===== src/rtl/jtdd_pkg.sv =====
// Shared definitions for the ROM arbiter slice.
// Holds the 2-bit client ids, the arbiter FSM state encoding and the
// fixed-priority pick helper (main > char > scr > obj).
package jtdd_pkg;

    typedef logic [1:0] client_id_t;

    localparam client_id_t ID_MAIN = 2'd0;
    localparam client_id_t ID_CHAR = 2'd1;
    localparam client_id_t ID_SCR  = 2'd2;
    localparam client_id_t ID_OBJ  = 2'd3;

    typedef enum logic [1:0] {
        IDLE     = 2'd0,
        WAIT_ACK = 2'd1,
        WAIT_RDY = 2'd2
    } state_t;

    // Lowest client id wins; only meaningful when pend is non-zero.
    function automatic client_id_t prio_pick(input logic [3:0] pend);
        if (pend[0])      return ID_MAIN;
        else if (pend[1]) return ID_CHAR;
        else if (pend[2]) return ID_SCR;
        else              return ID_OBJ;
    endfunction

endpackage


===== src/rtl/jtdd_rom_arb_if.sv =====
// SDRAM-side bus of the ROM arbiter.
//   sdram_req/sdram_addr : read request and 22-bit word address (arbiter -> SDRAM)
//   sdram_ack            : request accepted (SDRAM -> arbiter)
//   data_rdy/data_read   : returned 32-bit word strobe and data (SDRAM -> arbiter)
//   refresh_en           : SDRAM may refresh, arbiter is idle (arbiter -> SDRAM)
// master = arbiter side, slave = SDRAM controller side.
interface jtdd_rom_arb_if;
    logic        sdram_req;
    logic [21:0] sdram_addr;
    logic        sdram_ack;
    logic        data_rdy;
    logic [31:0] data_read;
    logic        refresh_en;

    modport master (
        output sdram_req, sdram_addr, refresh_en,
        input  sdram_ack, data_rdy, data_read
    );

    modport slave (
        input  sdram_req, sdram_addr, refresh_en,
        output sdram_ack, data_rdy, data_read
    );
endinterface


===== src/rtl/jtdd_rom_entry.sv =====
// One-word cache entry for a single ROM client.
//   clk, rst        : clock, asynchronous active-high reset
//   clr             : synchronous invalidate (valid only; tag/data kept)
//   we              : write tag/data and set valid
//   wr_addr/wr_data : address tag and word to store
//   cs/addr         : client request and current address
//   data/ok         : cached word, hit indication (cs & valid & tag match)
module jtdd_rom_entry #(
    parameter int AW = 16
) (
    input  logic          clk,
    input  logic          rst,
    input  logic          clr,
    input  logic          we,
    input  logic [AW-1:0] wr_addr,
    input  logic [31:0]   wr_data,
    input  logic          cs,
    input  logic [AW-1:0] addr,
    output logic [31:0]   data,
    output logic          ok
);
    logic [AW-1:0] tag;
    logic          valid;

    // Invalidate wins over a simultaneous write.
    always_ff @(posedge clk or posedge rst) begin
        if (rst) begin
            tag   <= '0;
            data  <= '0;
            valid <= 1'b0;
        end else if (clr) begin
            valid <= 1'b0;
        end else if (we) begin
            tag   <= wr_addr;
            data  <= wr_data;
            valid <= 1'b1;
        end
    end

    assign ok = cs && valid && (tag == addr);

endmodule


===== src/rtl/jtdd_rom_arb.sv =====
// ROM arbiter: four clients (main, char, scr, obj) each with a one-word
// cache share a single SDRAM read port.
//   clk, rst            : clock, asynchronous active-high reset
//   downloading         : ROM load in progress, arbiter held idle, caches flushed
//   loop_rst            : synchronous flush of all cache entries, FSM to IDLE
//   X_cs/X_addr         : client read request and word address
//   X_data/X_ok         : cached word and hit flag for the current X_addr
//   sdram (master)      : SDRAM request/ack/data bus plus refresh_en
module jtdd_rom_arb
    import jtdd_pkg::*;
#(
    parameter logic [21:0] MAIN_OFFSET = 22'h00_0000,
    parameter logic [21:0] CHAR_OFFSET = 22'h01_0000,
    parameter logic [21:0] SCR_OFFSET  = 22'h01_4000,
    parameter logic [21:0] OBJ_OFFSET  = 22'h03_4000
) (
    input  logic        clk,
    input  logic        rst,
    input  logic        downloading,
    input  logic        loop_rst,
    input  logic        main_cs,
    input  logic [14:0] main_addr,
    output logic [31:0] main_data,
    output logic        main_ok,
    input  logic        char_cs,
    input  logic [14:0] char_addr,
    output logic [31:0] char_data,
    output logic        char_ok,
    input  logic        scr_cs,
    input  logic [15:0] scr_addr,
    output logic [31:0] scr_data,
    output logic        scr_ok,
    input  logic        obj_cs,
    input  logic [15:0] obj_addr,
    output logic [31:0] obj_data,
    output logic        obj_ok,
    jtdd_rom_arb_if.master sdram
);
    logic [3:0]  cs_v;
    logic [3:0]  ok_v;
    logic [3:0]  pend;
    logic [15:0] addr_v [4];
    logic [21:0] off_v  [4];
    logic [31:0] data_v [4];

    state_t      state;
    logic        req_r;
    logic [21:0] addr_r;
    client_id_t  gnt;
    logic [15:0] gnt_addr;
    client_id_t  pick;
    logic        any_pend;
    logic        done;
    logic        we;
    logic        clr;

    assign cs_v = {obj_cs, scr_cs, char_cs, main_cs};

    // 15-bit clients are zero-extended so every entry uses a 16-bit tag.
    assign addr_v[ID_MAIN] = {1'b0, main_addr};
    assign addr_v[ID_CHAR] = {1'b0, char_addr};
    assign addr_v[ID_SCR]  = scr_addr;
    assign addr_v[ID_OBJ]  = obj_addr;

    assign off_v[ID_MAIN] = MAIN_OFFSET;
    assign off_v[ID_CHAR] = CHAR_OFFSET;
    assign off_v[ID_SCR]  = SCR_OFFSET;
    assign off_v[ID_OBJ]  = OBJ_OFFSET;

    assign pend     = cs_v & ~ok_v;
    assign any_pend = |pend;
    assign pick     = prio_pick(pend);

    // Transfer completes on data_rdy in WAIT_RDY, or on ack+rdy together in WAIT_ACK.
    assign done = ((state == WAIT_RDY) && sdram.data_rdy) ||
                  ((state == WAIT_ACK) && sdram.sdram_ack && sdram.data_rdy);
    assign clr  = downloading || loop_rst;
    assign we   = done && !clr;

    genvar i;
    generate
        for (i = 0; i < 4; i++) begin : g_entry
            jtdd_rom_entry #(.AW(16)) u_entry (
                .clk     (clk),
                .rst     (rst),
                .clr     (clr),
                .we      (we && (gnt == client_id_t'(i))),
                .wr_addr (gnt_addr),
                .wr_data (sdram.data_read),
                .cs      (cs_v[i]),
                .addr    (addr_v[i]),
                .data    (data_v[i]),
                .ok      (ok_v[i])
            );
        end
    endgenerate

    // --- request FSM: one outstanding SDRAM read at a time ---
    always_ff @(posedge clk or posedge rst) begin
        if (rst) begin
            state    <= IDLE;
            req_r    <= 1'b0;
            addr_r   <= '0;
            gnt      <= ID_MAIN;
            gnt_addr <= '0;
        end else if (clr) begin
            state <= IDLE;
            req_r <= 1'b0;
        end else begin
            case (state)
                IDLE: begin
                    if (any_pend) begin
                        gnt      <= pick;
                        gnt_addr <= addr_v[pick];
                        addr_r   <= off_v[pick] + {6'd0, addr_v[pick]};
                        req_r    <= 1'b1;
                        state    <= WAIT_ACK;
                    end
                end
                WAIT_ACK: begin
                    if (sdram.sdram_ack) begin
                        req_r <= 1'b0;
                        state <= sdram.data_rdy ? IDLE : WAIT_RDY;
                    end
                end
                WAIT_RDY: begin
                    if (sdram.data_rdy) state <= IDLE;
                end
                default: state <= IDLE;
            endcase
        end
    end

    assign sdram.sdram_req  = req_r;
    assign sdram.sdram_addr = addr_r;
    // Gated by rst so refresh stays off while reset is held.
    assign sdram.refresh_en = !rst && (state == IDLE) && !any_pend && !downloading;

    assign main_data = data_v[ID_MAIN];
    assign char_data = data_v[ID_CHAR];
    assign scr_data  = data_v[ID_SCR];
    assign obj_data  = data_v[ID_OBJ];
    assign main_ok   = ok_v[ID_MAIN];
    assign char_ok   = ok_v[ID_CHAR];
    assign scr_ok    = ok_v[ID_SCR];
    assign obj_ok    = ok_v[ID_OBJ];

endmodule


===== src/flat_wrapper.sv =====
// flat-port wrapper written by rule: the top's interface ports become plain ports
module jtdd_rom_arb_flat import jtdd_pkg::*;
#(
    parameter logic [21:0] MAIN_OFFSET = 22'h00_0000,
    parameter logic [21:0] CHAR_OFFSET = 22'h01_0000,
    parameter logic [21:0] SCR_OFFSET  = 22'h01_4000,
    parameter logic [21:0] OBJ_OFFSET  = 22'h03_4000
)
  (clk, rst, downloading, loop_rst, main_cs, main_addr, main_data, main_ok, char_cs, char_addr, char_data, char_ok, scr_cs, scr_addr, scr_data, scr_ok, obj_cs, obj_addr, obj_data, obj_ok, sdram_sdram_req, sdram_sdram_addr, sdram_refresh_en, sdram_sdram_ack, sdram_data_rdy, sdram_data_read);
  jtdd_rom_arb_if sdram_i ();
  input  logic clk;
  input  logic rst;
  input  logic downloading;
  input  logic loop_rst;
  input  logic main_cs;
  input  logic [14:0] main_addr;
  output logic [31:0] main_data;
  output logic main_ok;
  input  logic char_cs;
  input  logic [14:0] char_addr;
  output logic [31:0] char_data;
  output logic char_ok;
  input  logic scr_cs;
  input  logic [15:0] scr_addr;
  output logic [31:0] scr_data;
  output logic scr_ok;
  input  logic obj_cs;
  input  logic [15:0] obj_addr;
  output logic [31:0] obj_data;
  output logic obj_ok;
  output wire logic [$bits(sdram_i.sdram_req)-1:0] sdram_sdram_req;
  output wire logic [$bits(sdram_i.sdram_addr)-1:0] sdram_sdram_addr;
  output wire logic [$bits(sdram_i.refresh_en)-1:0] sdram_refresh_en;
  input wire logic [$bits(sdram_i.sdram_ack)-1:0] sdram_sdram_ack;
  input wire logic [$bits(sdram_i.data_rdy)-1:0] sdram_data_rdy;
  input wire logic [$bits(sdram_i.data_read)-1:0] sdram_data_read;
  assign sdram_sdram_req = sdram_i.sdram_req;
  assign sdram_sdram_addr = sdram_i.sdram_addr;
  assign sdram_refresh_en = sdram_i.refresh_en;
  assign sdram_i.sdram_ack = sdram_sdram_ack;
  assign sdram_i.data_rdy = sdram_data_rdy;
  assign sdram_i.data_read = sdram_data_read;
  jtdd_rom_arb #(.MAIN_OFFSET(MAIN_OFFSET), .CHAR_OFFSET(CHAR_OFFSET), .SCR_OFFSET(SCR_OFFSET), .OBJ_OFFSET(OBJ_OFFSET)) u_core (.clk(clk), .rst(rst), .downloading(downloading), .loop_rst(loop_rst), .main_cs(main_cs), .main_addr(main_addr), .main_data(main_data), .main_ok(main_ok), .char_cs(char_cs), .char_addr(char_addr), .char_data(char_data), .char_ok(char_ok), .scr_cs(scr_cs), .scr_addr(scr_addr), .scr_data(scr_data), .scr_ok(scr_ok), .obj_cs(obj_cs), .obj_addr(obj_addr), .obj_data(obj_data), .obj_ok(obj_ok), .sdram(sdram_i));
endmodule

===== config.mk =====
export PLATFORM = ihp-sg13g2
export DESIGN_NAME = jtdd_rom_arb_flat
export DESIGN_NICKNAME = d
export VERILOG_FILES = /design/src/rtl/jtdd_pkg.sv /design/src/rtl/jtdd_rom_arb_if.sv /design/src/rtl/jtdd_rom_entry.sv /design/src/rtl/jtdd_rom_arb.sv /design/src/flat_wrapper.sv
export SDC_FILE = /design/constraint.sdc
export NUM_CORES = 1
export LEC_CHECK = 0
export BUFFER_PORTS_ARGS = -buffer_cell sg13g2_buf_2
export CAP_MARGIN = 20
export CORE_ASPECT_RATIO = 2
export CORE_MARGIN = 17
export CORE_UTILIZATION = 46
export CTS_CLUSTER_SIZE = 6
export DETAILED_ROUTE_END_ITERATION = 16
export GPL_ROUTABILITY_DRIVEN = 0
export HOLD_SLACK_MARGIN = 0.05
export PLACE_DENSITY_LB_ADDON = 0.12
export SYNTH_ARGS = -nofsm -noshare
export SYNTH_HDL_FRONTEND = slang
export SYNTH_SLANG_ARGS = --single-unit

===== constraint.sdc =====
create_clock -name clk -period 9.2 [get_ports clk]
set_input_delay 0.46 -clock clk [delete_from_list [all_inputs] [get_ports clk]]
set_output_delay 0.46 -clock clk [all_outputs]
set_load 0.005 [all_outputs]

==> flow_metrics.py, run 1 <==
metrics = {
    "global_route": {
        "grt_pass1_vias": 7433,
        "grt_util_metal2_pct": 26.93,
        "gr-usage-metal4_pct": 1.124,
        "grt-ovfl-total": 0,
        "top_usage_layer": "Metal2",
        "grt_use_total_pct": 10.41,
        "antenna_found_initial": 0,
        "grt_util_metal3_pct": 15.17,
        "grt_pass1_wl_mm": 61.34,
        "grt_start_max_net_pins": 9,
    },
    "cells_and_area": {
        "fin_util_pct": 58.28,
        "insertedDiodeCount": 0,
        "fill_cells": 1942,
        "drive_above_1_share_pct": 27.39,
        "multi_input_area_mm2": 0.006323,
        "final_net_count": 1220,
        "syn2layout_area_growth_pct": 24.48,
        "seqCellArea_mm2": 0.01088,
    },
    "routing": {
        "drcViolationCount": 0,
        "wl_per_cell_um": 38.11,
        "routed-via-count": 7061,
        "drt_first_iter_violations": 397,
        "drt_first_pass_iters": 4,
        "drt-total-wl_mm": 42.57,
        "ant_nets": 0,
        "avgViaCountPerCell": 6.321,
    },
    "critical_path": {
        "crit_type": "in -> out",
        "crit_arrival_ns": 2.06,
        "path_cells": "buf_2, xor2_1, nor4_1, nand4_1, a22oi_1, nand3b_1, buf_1, nor2b_1, buf_2",
        "end_kind": "output pin",
        "rrSetupSlack_ns": 6.86,
        "critPathLaunchType": "input port",
        "required_ns": 8.74,
        "crit_path_max_fanout": 8,
        "timing.critical_path.mode_cell": "buf_2",
        "cpMaxStageDelayCell": "nand3b_1",
        "max_stage_delay_ns": 0.32,
    },
    "clock_tree": {
        "insertion_delay_ns": 0.30,
        "cts.sinks": 222,
        "cts_tree": "built",
        "ctsHoldBuffers": 0,
        "clockRootBuffer": "buf_8",
        "htreeDepth": 3,
        "clock_path_buffers": 3,
        "cts_repair_resize_count": 0,
        "cts_buffers": 46,
        "clk_pin_slew_ns": 0.02,
        "postCtsSetupBuffers": 0,
    },
    "timing": {
        "hold_viol": 0,
        "setup_viol": 0,
        "max_freq_mhz": 396.7,
        "setup_ws_ns": 6.679,
        "finalMaxSlewViolations": 0,
        "rsz0062_at_grt": "no",
        "timing.setup.tns_ns": 0,
        "fin_hold_ws_ns": 0.2904,
        "finClkSkew_ns": 0.009280,
        "drv_fanout": 0,
        "tightest_slew_ns": 0.6274,
        "fin_crit_sh_pct": 27.40,
        "post-route-min-period_ns": 2.521,
        "relSlewSlack_pct": 74.98,
    },
    "logic_synthesis": {
        "synthCells": 787,
        "synth_warnings": 1,
        "yosysSeqAreaShare_pct": 60.47,
        "synth_cell_types": 32,
        "ys.flop_type": "dfrbpq_1",
        "synthesis.area_mm2": 0.01798,
        "synth.avg_cell_area_um2": 22.85,
        "synth_seq_cells": 222,
    },
    "floorplanning": {
        "start_util_pct": 46.82,
        "rows": 73,
        "die-area_mm2": 0.05451,
        "die_w_um": 173.8,
        "core-area_mm2": 0.03841,
        "die_h_um": 313.6,
        "pin_count": 260,
        "taps": 0,
    },
    "run_status": {
        "status": "complete, no violations",
    },
    "power_and_ir_drop": {
        "vdd_drop_max_mv": 2.358,
        "p_leak_nw": 1174,
        "p_total_mw": 2.827,
        "intPower_mw": 2.332,
        "p_seq_share_pct": 55.1,
        "p_sw_share_pct": 17.46,
        "power_frac_comb_pct": 9.2,
        "p_sw_mw": 0.4935,
        "power_density_mw_per_mm2": 126.3,
        "p_clk_share_pct": 35.7,
    },
    "job": {
        "drv_cap": 0,
    },
    "min_path": {
        "hold_class": "reg -> reg",
    },
    "place": {
        "place.detailed.hpwl_mm": 34.94,
        "io_buffer_count": 256,
        "dp_slack_ns": 6.641,
    },
}
## layer usage
| layer | vias up | routed length (um) |
|---|---|---|
| Metal5 | - | 15 |
| Metal1 | 3564 | - |
| Metal2 | 3340 | 22130 |
| Metal4 | 3 | 2238 |
| Metal3 | 154 | 18190 |
## area by class of cell
type / instances / share of cell area, %
flip-flops and latches: 222 / 48.58
multi-input cells: 466 / 28.25
repair buffers: 343 / 13.19
clock buffers: 49 / 9.053
inverters: 34 / 0.8267
tie cells: 3 / 0.09726
## power by group through the flow
stage / Clock [mW] / Sequential (mW) / Combinational [mW]
floorplan: 0 / 1.56 / 0.134
global placement: 0 / 1.57 / 0.259
detailed placement: 0 / 1.57 / 0.262
CTS: 1.01 / 1.56 / 0.263
global route: 1.05 / 1.57 / 0.285
finish: 1.01 / 1.56 / 0.260
## cell usage in the layout (no fill, tap or decap), types with 15 or more instances in the layout
| cell type | netlist | routed |
|---|---|---|
| a21oi_1 | 21 | 21 |
| nand2b_1 | 15 | 15 |
| buf_2 | 8 | 256 |
| mux2_1 | 179 | 179 |
| nand2_1 | 53 | 53 |
| xor2_1 | 33 | 33 |
| xnor2_1 | 31 | 31 |
| o21ai_1 | 41 | 41 |
| buf_1 | 47 | 87 |
| buf_16 | 1 | 40 |
| dfrbpq_1 | 222 | 222 |
| inv_1 | 34 | 34 |
## through the flow
step,instance area [um^2],std cells
finish,22390,1117
global route,22390,1117
CTS,22390,1117
detailed placement,20360,1068
global placement,20360,1068
floorplan,18000,789
## critical path: cells and delay by family
family	cells	cell delay, ns
buffers and inverters	3	0.36
AO/OA/AOI/OAI	1	0.26
XOR/XNOR	1	0.09
AND/OR/NAND/NOR	4	0.88
## registers in the layout, summed over array words and instances, names as in the netlist
| signal | flops |
|---|---|
| u_core.g_entry.u_entry.data | 128 |
| u_core.state | 2 |
| u_core.sdram.sdram_addr | 5 |
| u_core.sdram.sdram_req | 1 |
| u_core.g_entry.u_entry.tag | 64 |
| u_core.g_entry.u_entry.valid | 4 |
| u_core.gnt | 2 |
| u_core.gnt_addr | 16 |
## Yosys cell counts, types with 3 or more instances
cell / count / area [um^2]
a22oi_1: 12 / 130.2
and4_1: 7 / 101.6
nand2b_1: 15 / 136.1
inv_1: 34 / 185.1
nand4_1: 8 / 87.09
nand3b_1: 6 / 76.20
or3_1: 7 / 88.91
nor2b_1: 5 / 45.36
buf_2: 8 / 72.58
o21ai_1: 41 / 372.0
nor3_1: 4 / 36.29
nand3_1: 3 / 27.22
nand2_1: 53 / 384.7
a221oi_1: 7 / 101.6
dfrbpq_1: 222 / 10880
xor2_1: 33 / 479.0
a21oi_1: 21 / 190.5
and3_1: 8 / 101.6
and2_1: 7 / 63.50
mux2_1: 179 / 3248
buf_4: 6 / 87.09
buf_1: 47 / 341.1
xnor2_1: 31 / 450.0
nor2_1: 3 / 21.77
nor4_1: 9 / 97.98
## kinds of logic (layout without fill, tap and decap cells)
logic type      after synthesis  after routing  synth area share (%)
xor+xnor                     64             64                 5.166
flops                       222            222                 60.47
other cells                   1              3               0.04036
compound gates               83             83                 4.558
buf+inv                      98            426                 4.328
mux                         179            179                 18.06
simple gates                140            140                 7.375
## worst paths after layout
check,startpoint,depth (start not counted),to
max,main_addr[6],9,sdram_refresh_en
min,u_core.g_entry[3].u_entry.tag[11],2,u_core.g_entry[3].u_entry.tag[11]
max reg2reg,u_core.state[0],11,u_core.g_entry[0].u_entry.tag[7]
min reg2reg,u_core.g_entry[3].u_entry.tag[11],2,u_core.g_entry[3].u_entry.tag[11]
max in group asynchronous,rst,8,u_core.g_entry[3].u_entry.tag[8]
min in group asynchronous,rst,2,u_core.g_entry[2].u_entry.data[1]
No activity file was read; power rests on OpenSTA's default activity.
==> run 2: changes to the inputs <==
==> constraint.sdc (replaced) <==
create_clock -name clk -period 2.1 [get_ports clk]
set_input_delay 0.105 -clock clk [delete_from_list [all_inputs] [get_ports clk]]
set_output_delay 0.105 -clock clk [all_outputs]
set_load 0.005 [all_outputs]
==> run 2 against run 1 <==
Against the previous run:
- combinational power rose to 4.7 times the previous value
- sequential share of layout area down 1.8 points
- flip-flop and latch count unchanged
==> flow_metrics.py, run 2 (same netlist as run 1, synthesis figures left out) <==
metrics = {
    "run_status": {
        "status": "complete, no violations",
    },
    "global_route": {
        "grt-ovfl-total": 0,
        "grt_start_max_net_pins": 9,
        "antenna_found_initial": 0,
        "grt_pass1_vias": 7875,
        "grt_pass1_wl_mm": 65.54,
        "grt_use_total_pct": 11.12,
    },
    "power_and_ir_drop": {
        "power_density_mw_per_mm2": 537.8,
        "vdd_drop_max_mv": 6.409,
        "p_total_mw": 12.50,
        "p_leak_nw": 1144,
    },
    "critical_path": {
        "path_cells": "xor2_1, or4_1, or4_1, a22oi_1, buf_2, nand3b_1, buf_2, nor2b_1, buf_2",
        "cpMaxStageDelayCell": "or4_1",
        "crit_path_max_fanout": 5,
        "end_kind": "output pin",
        "critPathLaunchType": "register",
        "required_ns": 2.00,
        "path_buf_inv": 3,
        "crit_arrival_ns": 1.82,
        "crit_type": "reg -> out",
        "reg2reg_from": "u_core.g_entry[1].u_entry.tag[14]",
        "timing.critical_path.mode_cell": "buf_2",
        "path_delay_family": "simple AND/OR/NAND/NOR gates",
        "max_stage_delay_ns": 0.27,
        "startpoint": "u_core.g_entry[1].u_entry.tag[14]",
    },
    "routing": {
        "drt_first_pass_iters": 4,
        "drt_first_iter_violations": 504,
        "routed-via-count": 7541,
        "ant_nets": 0,
        "drt-total-wl_mm": 45.56,
        "wl_per_cell_um": 38.77,
        "drcViolationCount": 0,
        "avgViaCountPerCell": 6.418,
    },
    "timing": {
        "finClkSkew_ns": 0.01078,
        "relSlewSlack_pct": 87.35,
        "hold_viol": 0,
        "rsz0062_at_grt": "no",
        "finalMaxSlewViolations": 0,
        "post-route-min-period_ns": 1.922,
        "timing.setup.tns_ns": 0,
        "max_freq_mhz": 520.4,
        "fin_crit_sh_pct": 91.51,
        "drv_fanout": 0,
        "setup_viol": 0,
        "tightest_slew_ns": 0.3171,
        "setup_ws_ns": 0.1783,
    },
    "place": {
        "placedInstanceArea_mm2": 0.02050,
        "place.detailed.hpwl_mm": 36.38,
        "dp_slack_ns": 0.1131,
        "io_buffer_count": 256,
    },
    "cells_and_area": {
        "largest_register_ffs": 128,
        "seqCellArea_mm2": 0.01088,
        "top_register": "u_core.g_entry.u_entry.data",
        "fill_cells": 1869,
        "layout_common_cells": "buf_2, dfrbpq_1, mux2_1",
        "syn2layout_area_growth_pct": 29.21,
        "final_common_cell": "buf_2",
        "top_regs": "u_core.g_entry.u_entry.data x128, u_core.g_entry.u_entry.tag x64, u_core.gnt_addr x16",
        "fin_util_pct": 60.50,
        "final_net_count": 1278,
        "multi_input_area_mm2": 0.006323,
        "drive_above_1_share_pct": 27.66,
        "design_area_mm2": 0.02324,
        "insertedDiodeCount": 0,
    },
    "floorplanning": {
        "rows": 73,
        "die-area_mm2": 0.05451,
        "taps": 0,
        "pin_count": 260,
        "start_util_pct": 46.82,
        "die_w_um": 173.8,
        "core-area_mm2": 0.03841,
        "die_h_um": 313.6,
    },
    "clock_tree": {
        "htreeDepth": 3,
        "insertion_delay_ns": 0.30,
        "cts.sinks": 222,
        "cts_buffers": 46,
        "cts_tree": "built",
        "clk_pin_slew_ns": 0.02,
        "clock_path_buffers": 3,
        "clockRootBuffer": "buf_8",
    },
    "job": {
        "drv_cap": 0,
    },
    "min_path": {
        "hold_class": "in -> reg",
        "hold_start": "main_addr[12]",
    },
}
==> run 2: cell count changes in the layout (fill, tap and decap cells not counted) <==
cell / previous run / this run
inv_1: 34 / 33
dlygate4sd3_1: 0 / 42
buf_4: 0 / 2
buf_2: 256 / 272
buf_1: 87 / 85
inv_4: 0 / 1
==> run 2: tightest hold or removal path, delay by kind of cell <==
family                 cells  cell delay, ns
AOI/OAI and AO/OA          1            0.04
buffers and inverters      1            0.07
and+or+nand+nor            2            0.15
==> run 2: per-stage QoR <==
| step | instances | hold slack [ns] |
|---|---|---|
| after global placement | 1081 | 0.2331 |
| after detailed placement | 1081 | 0.2329 |
| after floorplan | 789 | 0.1578 |
| after CTS | 1173 | 0.06122 |
| final | 1175 | 0.09797 |
| after global routing | 1175 | 0.07731 |
==> run 2: final timing paths <==
check                                                     endpoint  slack, ns  cells past startpoint
worst max register to register                  u_core.gnt_addr[1]       0.18                     11
max in group asynchronous        u_core.g_entry[2].u_entry.tag[10]       1.28                      5
worst min register to register    u_core.g_entry[3].u_entry.tag[6]       0.29                      2
worst min-delay path                           u_core.gnt_addr[12]        0.1                      4
worst max-delay path                              sdram_refresh_en       0.18                      9
min in group asynchronous       u_core.g_entry[0].u_entry.data[17]       0.18                      3
==> run 2: final cells by class <==
cell class / count / share of cell area (%)
flip-flops and latches: 222 / 46.80
clock buffers: 49 / 8.722
multi-input cells: 466 / 27.21
repair buffers: 401 / 16.35
tie cells: 3 / 0.09370
inverters: 34 / 0.8199
==> run 2: where the power goes <==
group | internal, mW | total (mW) | switching (mW)
clock | 3.07 | 4.46 | 1.39
sequential | 6.54 | 6.83 | 0.285
combinational | 0.656 | 1.21 | 0.558
==> run 2: metal layers <==
| metal | vias to the layer above | routed length, um | global-route usage (%) |
|---|---|---|---|
| Metal1 | 3670 | - | - |
| Metal2 | 3656 | 23710 | 29.40 |
| Metal3 | 215 | 19040 | 15.67 |
| Metal4 | 0 | 2812 | 1.291 |
| Metal5 | - | 0 | 0 |
==> run 2: timing repair <==
item,CTS,global route
pin swaps,1,2
resized for setup,0,1
endpoints found under the setup margin,1,1
endpoints found under the hold margin,138,0
hold buffers,42,0
setup buffers,1,2
==> run 3: changes to the inputs <==
--- a/config.mk
+++ b/config.mk
@@ -15,6 +15,7 @@
 export GPL_ROUTABILITY_DRIVEN = 0
 export HOLD_SLACK_MARGIN = 0.05
 export PLACE_DENSITY_LB_ADDON = 0.12
+export SKIP_CTS_REPAIR_TIMING = 1
 export SYNTH_ARGS = -nofsm -noshare
 export SYNTH_HDL_FRONTEND = slang
 export SYNTH_SLANG_ARGS = --single-unit
==> constraint.sdc (replaced) <==
create_clock -name clk -period 1.8 [get_ports clk]
set_input_delay 0.09 -clock clk [delete_from_list [all_inputs] [get_ports clk]]
set_output_delay 0.09 -clock clk [all_outputs]
set_load 0.005 [all_outputs]
==> run 3 against run 2 <==
Against the previous run:
- the run now ends with setup timing unresolved
- clock skew fell by 0.0049 ns
- clock power rose by 16%
- critical path depth is 14 higher
- sequential share of layout area is 0.65 points lower
- core utilization up 0.88 points
- flip-flop and latch count unchanged
- hold slack got worse by 0.012 ns
- die area unchanged
- via count grew 1.5%
- sequential power increased by 17%
- critical path type is now reg -> reg
- largest cell class unchanged
==> flow_metrics.py, run 3 (same netlist as run 1, synthesis figures left out) <==
metrics = {
    "routing": {
        "wl_per_cell_um": 37.99,
        "routed-via-count": 7657,
        "avgViaCountPerCell": 6.360,
        "drt_first_iter_violations": 446,
        "drt_first_pass_iters": 5,
        "dr_wl_metal3_mm": 19.35,
        "drcViolationCount": 0,
        "metal4_length_mm": 2.925,
        "drt-metal2-wl_mm": 23.45,
        "ant_nets": 0,
        "drt-total-wl_mm": 45.74,
    },
    "critical_path": {
        "path_buf_inv": 22,
        "rrSetupSlack_ns": -0.14,
        "timing.rr.end": "u_core.g_entry[1].u_entry.tag[6]",
        "critPathLaunchType": "register",
        "required_ns": 1.98,
        "path_delay_family": "buffers and inverters",
        "crit_arrival_ns": 2.12,
        "crit_path_end": "u_core.g_entry[1].u_entry.tag[6]",
        "path_cells": "buf_1, buf_1, buf_1, buf_1, buf_1, buf_1, buf_1, buf_1, buf_1, buf_1, buf_1, buf_1, buf_1, buf_1, buf_1, buf_1, buf_1, buf_1, buf_1, buf_1, buf_1, buf_1, mux2_1",
        "worst-path-stages": 23,
        "reg2reg_from": "u_core.g_entry[1].u_entry.tag[6]",
        "crit_path_max_fanout": 2,
        "reg2reg_depth": 23,
        "max_stage_delay_ns": 0.19,
        "timing.critical_path.mode_cell": "buf_1",
        "cpMaxStageDelayCell": "dfrbpq_1",
        "startpoint": "u_core.g_entry[1].u_entry.tag[6]",
        "end_kind": "register",
        "crit_type": "reg -> reg",
    },
    "power_and_ir_drop": {
        "p_leak_nw": 1129,
        "p_total_mw": 14.62,
        "power_density_mw_per_mm2": 620.3,
        "vdd_drop_max_mv": 4.953,
    },
    "clock_tree": {
        "clk_pin_slew_ns": 0.03,
        "insertion_delay_ns": 0.30,
        "htreeDepth": 3,
        "cts.sinks": 222,
        "clockRootBuffer": "buf_8",
        "clock_path_buffers": 3,
        "cts_tree": "built",
        "cts_buffers": 46,
    },
    "place": {
        "place.detailed.hpwl_mm": 35.77,
        "io_buffer_count": 256,
        "dp_slack_ns": 0.03618,
    },
    "cells_and_area": {
        "insertedDiodeCount": 0,
        "layout_common_cells": "buf_2, dfrbpq_1, mux2_1",
        "final_net_count": 1307,
        "final_common_cell": "buf_2",
        "fill_cells": 1836,
        "largest_register_ffs": 128,
        "drive_above_1_share_pct": 27.99,
        "top_regs": "u_core.g_entry.u_entry.data x128, u_core.g_entry.u_entry.tag x64, u_core.gnt_addr x16",
        "syn2layout_area_growth_pct": 31.09,
        "top_register": "u_core.g_entry.u_entry.data",
    },
    "global_route": {
        "antenna_found_initial": 0,
        "grt_pass1_wl_mm": 64.26,
        "grt-ovfl-total": 0,
        "grt_use_total_pct": 10.90,
        "grt_pass1_vias": 7798,
        "grt_start_max_net_pins": 9,
    },
    "timing": {
        "tightest_slew_ns": 0.3428,
        "setup_ws_ns": -0.1373,
        "fin_crit_sh_pct": 107.6,
        "max_freq_mhz": 516.2,
        "relSlewSlack_pct": 86.33,
        "drv_fanout": 0,
        "rsz0062_at_grt": "yes",
        "setup_viol": 2,
        "finClkSkew_ns": 0.005870,
        "post-route-min-period_ns": 1.937,
        "hold_viol": 0,
        "finalMaxSlewViolations": 0,
    },
    "floorplanning": {
        "pin_count": 260,
        "die_w_um": 173.8,
        "die-area_mm2": 0.05451,
        "taps": 0,
        "start_util_pct": 46.82,
        "core-area_mm2": 0.03841,
        "die_h_um": 313.6,
        "rows": 73,
    },
    "job": {
        "drv_cap": 0,
    },
    "min_path": {
        "worstHoldPathCells": 4,
        "hold_start": "main_addr[12]",
        "hold_class": "in -> reg",
    },
    "run_status": {
        "status": "complete, but fails checks",
        "violations": "setup timing",
    },
}
[run 3: area by class of cell]
cell class | instances | area [um^2] | area share [%]
Clock buffer | 49 | 2027 | 8.596
Inverter | 34 | 190.5 | 0.8081
Multi-Input combinational cell | 466 | 6361 | 26.98
Sequential cell | 222 | 10880 | 46.15
Tie cell | 3 | 21.77 | 0.09235
Timing Repair Buffer | 430 | 4095 | 17.37
[run 3: where the power goes]
group	switching [mW]	internal, mW
registers	0.340	7.63
clock network	1.62	3.58
logic	0.662	0.795
total	2.62	12.0
[run 3: how the worst min path moves through the flow]
stage,slack (ns),to
floorplan,0.14,u_core.state[1]
global placement,0.23,u_core.state[1]
detailed placement,0.23,u_core.state[1]
CTS,-0.10,u_core.state[1]
global route,0.05,u_core.gnt_addr[12]
finish,0.09,u_core.gnt_addr[12]
[run 3: through the flow]
stage / util (%) / instances / setup TNS, ns / hold slack (ns) / area [um^2]
global placement: 53.60 / 1085 / 0 / 0.2294 / 20590
global route: 61.38 / 1204 / -0.6968 / 0.05489 / 23580
detailed placement: 53.60 / 1085 / 0 / 0.2313 / 20590
finish: 61.38 / 1204 / -0.1811 / 0.08623 / 23580
CTS: 58.88 / 1134 / -0.1870 / -0.1015 / 22610
floorplan: - / 789 / 0 / 0.1428 / 18000
[run 3: tightest hold or removal path: stages]
cell and delay, ns:
buf_2 0.07, nand2_1 0.03, and3_1 0.12, a22oi_1 0.04
[run 3: metal layers]
metal	up-vias	track usage (%)	part of all wire [%]
Metal5	-	0	0.020
Metal4	4	1.499	6.4
Metal3	274	16.05	42
Metal2	3654	27.69	51
Metal1	3725	-	-
